File: src/rtl/fa_cla.sv
// fa_cla: bit-slice full-adder cells for use as the leaf of a carry-lookahead adder.
// Every slice is independent; the carry into each slice comes from external
// lookahead logic. Slice P/G are also reduced into group P/G, so a higher
// lookahead level can treat this block as a single wide slice.
module fa_cla #(
  parameter int WIDTH   = 1,
  parameter int REG_OUT = 1
) (
  input  logic             clk,
  input  logic             rst_n,
  input  logic             in_valid,
  input  logic [WIDTH-1:0] cin,
  input  logic [WIDTH-1:0] a,
  input  logic [WIDTH-1:0] b,
  output logic             out_valid,
  output logic [WIDTH-1:0] s,
  output logic [WIDTH-1:0] cout,
  output logic [WIDTH-1:0] p,
  output logic [WIDTH-1:0] g,
  output logic             gp,
  output logic             gg
);

  logic [WIDTH-1:0] p_c;
  logic [WIDTH-1:0] g_c;
  logic [WIDTH-1:0] s_c;
  logic [WIDTH-1:0] cout_c;
  logic             gp_c;
  logic             gg_c;

  // Slice add and group P/G; gg folds from slice 0 upward so higher slices dominate.
  always_comb begin
    p_c    = a ^ b;
    g_c    = a & b;
    s_c    = p_c ^ cin;
    cout_c = g_c | (p_c & cin);
    gp_c   = &p_c;
    gg_c   = 1'b0;
    for (int i = 0; i < WIDTH; i++) begin
      gg_c = g_c[i] | (p_c[i] & gg_c);
    end
  end

  if (REG_OUT != 0) begin : g_reg
    logic [WIDTH-1:0] s_q, s_d;
    logic [WIDTH-1:0] cout_q, cout_d;
    logic [WIDTH-1:0] p_q, p_d;
    logic [WIDTH-1:0] g_q, g_d;
    logic             gp_q, gp_d;
    logic             gg_q, gg_d;
    logic             vld_q;

    // Load new results only on qualified cycles so unqualified inputs never reach the outputs.
    always_comb begin
      s_d    = s_q;
      cout_d = cout_q;
      p_d    = p_q;
      g_d    = g_q;
      gp_d   = gp_q;
      gg_d   = gg_q;
      if (in_valid) begin
        s_d    = s_c;
        cout_d = cout_c;
        p_d    = p_c;
        g_d    = g_c;
        gp_d   = gp_c;
        gg_d   = gg_c;
      end
    end

    // Output register stage; reset clears everything, including the valid flag.
    always_ff @(posedge clk or negedge rst_n) begin
      if (!rst_n) begin
        s_q    <= '0;
        cout_q <= '0;
        p_q    <= '0;
        g_q    <= '0;
        gp_q   <= 1'b0;
        gg_q   <= 1'b0;
        vld_q  <= 1'b0;
      end else begin
        s_q    <= s_d;
        cout_q <= cout_d;
        p_q    <= p_d;
        g_q    <= g_d;
        gp_q   <= gp_d;
        gg_q   <= gg_d;
        vld_q  <= in_valid;
      end
    end

    assign s         = s_q;
    assign cout      = cout_q;
    assign p         = p_q;
    assign g         = g_q;
    assign gp        = gp_q;
    assign gg        = gg_q;
    assign out_valid = vld_q;
  end else begin : g_comb
    assign s         = s_c;
    assign cout      = cout_c;
    assign p         = p_c;
    assign g         = g_c;
    assign gp        = gp_c;
    assign gg        = gg_c;
    assign out_valid = in_valid;
  end

endmodule

File: config.mk
export PLATFORM = asap7
export DESIGN_NAME = fa_cla
export DESIGN_NICKNAME = d
export VERILOG_FILES = /design/src/rtl/fa_cla.sv
export SDC_FILE = /design/constraint.sdc
export NUM_CORES = 1
export LEC_CHECK = 0
export BUFFER_PORTS_ARGS = -buffer_cell BUFx2_ASAP7_75t_R
export CORE_AREA = 0.5 0.5 4.6 4.8
export CORNER = TC
export CTS_BUF_LIST = BUFx16f_ASAP7_75t_R
export CTS_CLUSTER_SIZE = 24
export DETAILED_ROUTE_END_ITERATION = 6
export DIE_AREA = 0 0 5.1 5.3
export PLACE_DENSITY = 0.53
export SLEW_MARGIN = 40
export SYNTH_ARGS = -nofsm -noshare
export SYNTH_HDL_FRONTEND = slang
export SYNTH_SLANG_ARGS = --single-unit
File: constraint.sdc
# times in ps, capacitances in fF
create_clock -name clk -period 117 [get_ports clk]
set_clock_uncertainty 5 [all_clocks]
set_input_delay 23.4 -clock clk [delete_from_list [all_inputs] [get_ports clk]]
set_output_delay 23.4 -clock clk [all_outputs]
set_load 2 [all_outputs]
==> results of run 1 <==
[synth_stat cells]
| cell type | instances |
|---|---|
| AND3x1 | 1 |
| INVx1 | 6 |
| AO21x2 | 1 |
| XNOR2x1 | 1 |
| FAx1 | 1 |
| BUFx2 | 2 |
| DFFASRHQNx1 | 5 |
| TIEHIx1 | 1 |
| OA21x2 | 3 |
| BUFx6f | 1 |
| NAND2x1 | 3 |
[routing by layer]
metal  GRT usage [%]  share of wire, %
M7                 0                 0
M3              5.14                39
M6                 0                 0
M5              5.32                14
M4              1.59               5.4
M2              6.47                38
[cell type report]
class / count / area [µm²]
clock buffers: 3 / 0.962
clock inverters: 1 / 0.0437
fillers: 97 / 9.19
inverters: 6 / 0.306
multi-input cells: 10 / 1.14
flip-flops and latches: 5 / 1.90
well taps: 30 / 0.875
tie cells: 5 / 0.219
repair buffers: 21 / 1.78
[where the power goes]
group / internal, mW / switching, mW / total (mW)
clock: 0.178 / 0.0362 / 0.214
sequential: 0.0480 / 0.00214 / 0.0501
combinational: 0.0282 / 0.0210 / 0.0492
total: 0.254 / 0.0594 / 0.313
[worst min path at each step]
stage                             to  slack [ps]  cells after the start
floorplan           cout$_DFFE_PN0P_          -3                      0
global placement      gp$_DFFE_PN0P_          15                      1
detailed placement    gp$_DFFE_PN0P_          14                      1
CTS                   gp$_DFFE_PN0P_          10                      3
global route          gp$_DFFE_PN0P_          10                      3
finish                gp$_DFFE_PN0P_           9                      3
[worst min-delay path: cells and delay by family]
kind	cells	cell delay (ps)
buffers and inverters	3	51
[timing repair]
| action | 4_1_cts | 5_1_grt |
|---|---|---|
| setup endpoints to repair | 8 | 11 |
| setup buffers | 4 | 2 |
| hold endpoints to repair | 6 | 0 |
| pin swaps | 0 | 0 |
| hold buffers | 3 | 0 |
| gates resized for setup | 7 | 1 |
[cells by family after synthesis]
logic type,Yosys count
DFF,5
other,1
AOI/OAI and AO/OA,4
adders and majority gates,1
buffers and inverters,9
xor gates and xnor gates,1
and+or+nand+nor,4
==> results.ini, run 1 <==
[yosys]
synthAdderAreaFrac_pct = 5.62
synth-seq-cells = 5
synth_comb_area_leader = buffers and inverters
synth_simple_gate_area_share_pct = 9.64
yosysWarnings = 1
synth_area_per_cell_um2 = 0.145
netlist_instances = 25
synth_top_area_share_pct = 52.2
synth_top_cell_by_area = DFFASRHQNx1
synth_area_um2 = 3.63
ys_seq_area_share_pct = 52.2
synth_area_leaders = DFFASRHQNx1 (52%), OA21x2 (8.4%), INVx1 (7.2%)
ys_types = 11
synth_compound_gate_area_share_pct = 11.2
synth-xor-area-share_pct = 4.82

[cells_and_area]
drive_above_1_share_pct = 60.8
syn_to_final_growth_pct = 98.8
final_cell_mix = BUFx3 (12), BUFx2 (8), DFFASRHQNx1 (5), TIEHIx1 (5), INVx1 (4)
layout_commonest_cell = BUFx3
final_cells = 81
diodes = 0
design_area_um2 = 7.22
utilization_pct = 44.0
finalNetCount = 59

[placed_design]
routabilityCongestion = 0.472
place_inst = 70
detailed_place_hpwl_um = 43.9
pre_cts_slack_ps = -37.1
dpl_cell_area_um2 = 5.48
portBuffers = 12

[status]
violations = negative setup slack
outcome = finished, violations left

[setup_path]
reg2reg_slack_ps = -14
cp-end-kind = primary output
crit_fanout = 3
reg2reg_from = g$_DFFE_PN0P_
critPathTopFamily = flip-flops
slowest_delay_ps = 58
critical_path.slowest_cell = DFFASRHQNx1
r2r-end = g$_DFFE_PN0P_
worstSetupEndpoint = g
cp-startpoint = g$_DFFE_PN0P_
criticalPathCategory = flip-flop to primary output
rr_worst_depth = 3
required_ps = 89
cp.depth = 2
arrival_ps = 127
cp_cell_sequence = INVx2 -> BUFx3
timing.critical_path.buf_inv = 2
start_kind = flip-flop

[route]
drcViolationCount = 0
drt_first_pass_iters = 2
ant_nets = 0
m3WireLength_um = 22
wl_per_cell_um = 0.691
viasPerCell = 3.46
num_vias = 280
totalWireLength_um = 56
wl_m2_um = 21
dr_wl_m4_um = 3
drt_iter0_markers = 4

[sta]
min_period_ps = 155
holdWs_ps = 9.08
max-slew-margin-rel_pct = 86.3
setup_ws_ps = -38.3
worst_pin_slew_ps = 43.9
finalCritPeriodShare_pct = 133
grt_setup_unrepaired = true
setup_tns_ps = -299
slew_viol_final = 0
max_freq_ghz = 6.44
hold_viol_final = 0
setup_viol = 11

[floorplanning]
core_um2 = 16.4
num_rows = 15
start_util_pct = 22.1
fp.dieArea_um2 = 27.0
dieHeight_um = 5.30
die_x_um = 5.10
pin_count = 13

[pwr]
leakage_nw = 5.64
p_total_mw = 0.313
cellPowerDensity_nw_per_um2 = 43400
ir_drop_uv = 10700

[cts]
cts_tree = built
cts-root-buf = BUFx16f
clockBufferDepth = 2
clkSlewWorstSetupHoldPaths_ps = 7
insertion_delay_ps = 34
clkSinkCount = 5
cts_buffers = 3
htree_levels = 1

[global_route]
grt_max_degree = 10
grt_util_all_layers_pct = 3.62
grt_pass1_wl_um = 102
first_global_vias = 282
grt_overflow = 0

[hold_path]
min_path_type = input pin to asynchronous set/reset pin

[flow_run]
maxCapViolations = 0

(Power assumes the default switching activity.)
==> inputs of run 2 (changes only) <==
- SETUP_SLACK_MARGIN: not set -> 30.0
==> run 2 against run 1 <==
Effect of this change: the flow still finishes with violations (negative setup slack); combinational power rose by 7.7%; largest power group unchanged; critical path type unchanged; clock power barely moved; setup slack got worse by 0.53 ps; via count rose by 3.9%; global-route usage rose by 0.86 points; die area did not move; power rose by 1.4%; sequential share of layout area fell by 0.67 points.
==> results.ini, run 2 (synthesis results as in run 1) <==
[setup_path]
timing.critical_path.buf_inv = 2  ; unchanged
worstSetupEndpoint = g
required_ps = 89  ; about the same
cp-end-kind = primary output
reg2reg_from = g$_DFFE_PN0P_
rr_worst_depth = 4  ; +1
r2r-end = g$_DFFE_PN0P_
cp_cell_sequence = INVx2 -> BUFx3
start_kind = flip-flop
cp.depth = 2  ; unchanged
cp-startpoint = g$_DFFE_PN0P_
slowest_delay_ps = 58  ; about the same
reg2reg_slack_ps = -30  ; -16 ps
arrival_ps = 127  ; about the same
critical_path.slowest_cell = DFFASRHQNx1
critPathTopFamily = flip-flops
criticalPathCategory = flip-flop to primary output
crit_fanout = 3  ; unchanged

[hold_path]
min_path_type = input pin to asynchronous set/reset pin

[pwr]
ir_drop_uv = 15100  ; +41%
cellPowerDensity_nw_per_um2 = 42900  ; -1.2%
p_clk_share_pct = 67.4  ; -0.9 points
power_switching_mw = 0.0610  ; +2.7%
pwr-share-comb_pct = 16.7  ; +1.0 points
switching_share_pct = 19.2  ; +0.24 points
internal_power_mw = 0.257  ; +1.1%
seqPwrFrac_pct = 15.9  ; about the same
leakage_nw = 5.91  ; +4.7%

[global_route]
grt_max_degree = 10  ; unchanged
grtUsagem3_pct = 6.49  ; +1.3 points
grt_util_m2_pct = 7.44  ; +0.97 points
m4_usage_pct = 2.30  ; +0.71 points
grt_util_all_layers_pct = 4.48  ; +0.86 points
grt_overflow = 0  ; unchanged
grt_pass1_wl_um = 122  ; +20%
busiest_layer = M2
first_global_vias = 320  ; +13%

[route]
viasPerCell = 3.51  ; +1.4%
totalWireLength_um = 62  ; +11%
num_vias = 291  ; +3.9%
ant_nets = 0  ; unchanged
drt_iter0_markers = 0  ; -4
drt_first_pass_iters = 1  ; -1
wl_per_cell_um = 0.747  ; +8.0%
drcViolationCount = 0  ; unchanged

[sta]
max-slew-margin-rel_pct = 86.0  ; -0.28 points
hold_viol_final = 0  ; unchanged
min_period_ps = 156  ; +0.528 ps
finalCritPeriodShare_pct = 133  ; +0.45 points
slew_viol_final = 0  ; unchanged
max_freq_ghz = 6.42  ; -0.34%
setup_ws_ps = -38.8  ; -0.528 ps
grt_setup_unrepaired = true
setup_viol = 11  ; unchanged
worst_pin_slew_ps = 44.8  ; +0.910 ps

[cells_and_area]
final.fill_count = 97  ; unchanged
multiInputGateArea_um2 = 1.14  ; unchanged
utilization_pct = 45.2  ; +1.2 points
layout_commonest_cell = BUFx3
syn_to_final_growth_pct = 104
design_area_um2 = 7.41  ; +2.6%
drive_above_1_share_pct = 64.2  ; +3.4 points
finalNetCount = 61  ; +3.4%
final_cell_mix = BUFx3 (14), BUFx2 (8), DFFASRHQNx1 (5), TIEHIx1 (5), INVx2 (4)
seqCellArea_um2 = 1.90  ; unchanged
diodes = 0  ; unchanged

[cts]
insertion_delay_ps = 34  ; about the same
htree_levels = 1  ; unchanged
cts-root-buf = BUFx16f
clkSlewWorstSetupHoldPaths_ps = 7  ; about the same
cts_buffers = 3  ; unchanged
clockBufferDepth = 2  ; unchanged
clkSinkCount = 5  ; unchanged
cts_tree = built

[floorplanning]
pin_count = 13  ; unchanged
start_util_pct = 22.1  ; unchanged
die_x_um = 5.10  ; unchanged
fp.dieArea_um2 = 27.0  ; unchanged
dieHeight_um = 5.30  ; unchanged
core_um2 = 16.4  ; unchanged
num_rows = 15  ; unchanged

[status]
violations = negative setup slack
outcome = finished, violations left

[placed_design]
portBuffers = 12  ; unchanged
dpl_cell_area_um2 = 5.50  ; +0.27%
pre_cts_slack_ps = -36.9  ; +0.207 ps
routabilityCongestion = 0.472  ; unchanged
detailed_place_hpwl_um = 42.2  ; -3.9%

[flow_run]
maxCapViolations = 0  ; unchanged

run 2: final cells by class:
cell class / instances / share of cell area (%)
well taps: 30 / 11.8
clock buffers: 3 / 13.0
repair buffers: 23 / 26.4
multi-input cells: 10 / 15.4
clock inverters: 1 / 0.591
tie cells: 5 / 2.95
inverters: 6 / 4.33
flip-flops and latches: 5 / 25.6
run 2: what timing repair did:
action,4_1_cts,5_1_grt
gates resized for setup,7,1
setup buffers,4,2
hold buffers,3,0
endpoints found under the hold margin,6,0
endpoints found under the setup margin,11,11
run 2: tightest hold or removal path: cells and delay by family:
family	cells	cell delay (ps)
buf+inv	3	51
run 2: worst min path at each step:
stage	startpoint	endpoint	slack (ps)	cells past startpoint
final	rst_n	s$_DFFE_PN0P_	9	3
after global routing	rst_n	s$_DFFE_PN0P_	10	3
after CTS	rst_n	s$_DFFE_PN0P_	9	3
after detailed placement	rst_n	gp$_DFFE_PN0P_	14	1
after global placement	rst_n	gp$_DFFE_PN0P_	15	1
after floorplan	rst_n	cout$_DFFE_PN0P_	-3	0
run 2: stage by stage:
step / power (mW) / setup TNS (ps) / instances / hold WS, ps
global route: 0.328 / -376 / 83 / 10.3
floorplan: 0.0759 / -17.2 / 29 / -2.76
detailed placement: 0.0879 / -95.7 / 70 / 14.4
global placement: 0.0879 / -95.9 / 70 / 14.5
finish: 0.318 / -333 / 83 / 8.89
CTS: 0.315 / -303 / 81 / 9.31
run 2: power groups by stage:
stage	Sequential [mW]	Combinational, mW	Clock (mW)
floorplan	0.0509	0.0251	0
detailed placement	0.0510	0.0369	0
CTS	0.0505	0.0485	0.216
global placement	0.0510	0.0370	0
finish	0.0505	0.0530	0.214
global route	0.0508	0.0561	0.221
run 2: per-layer routing:
metal  vias up  share of wire, %  routed length, µm
M2         144                34                 21
M5           0                15                  9
M1         117                 -                  -
M7           -                 0                  0
M3          18                42                 26
M4          12               8.1                  5
M6           0                 0                  0
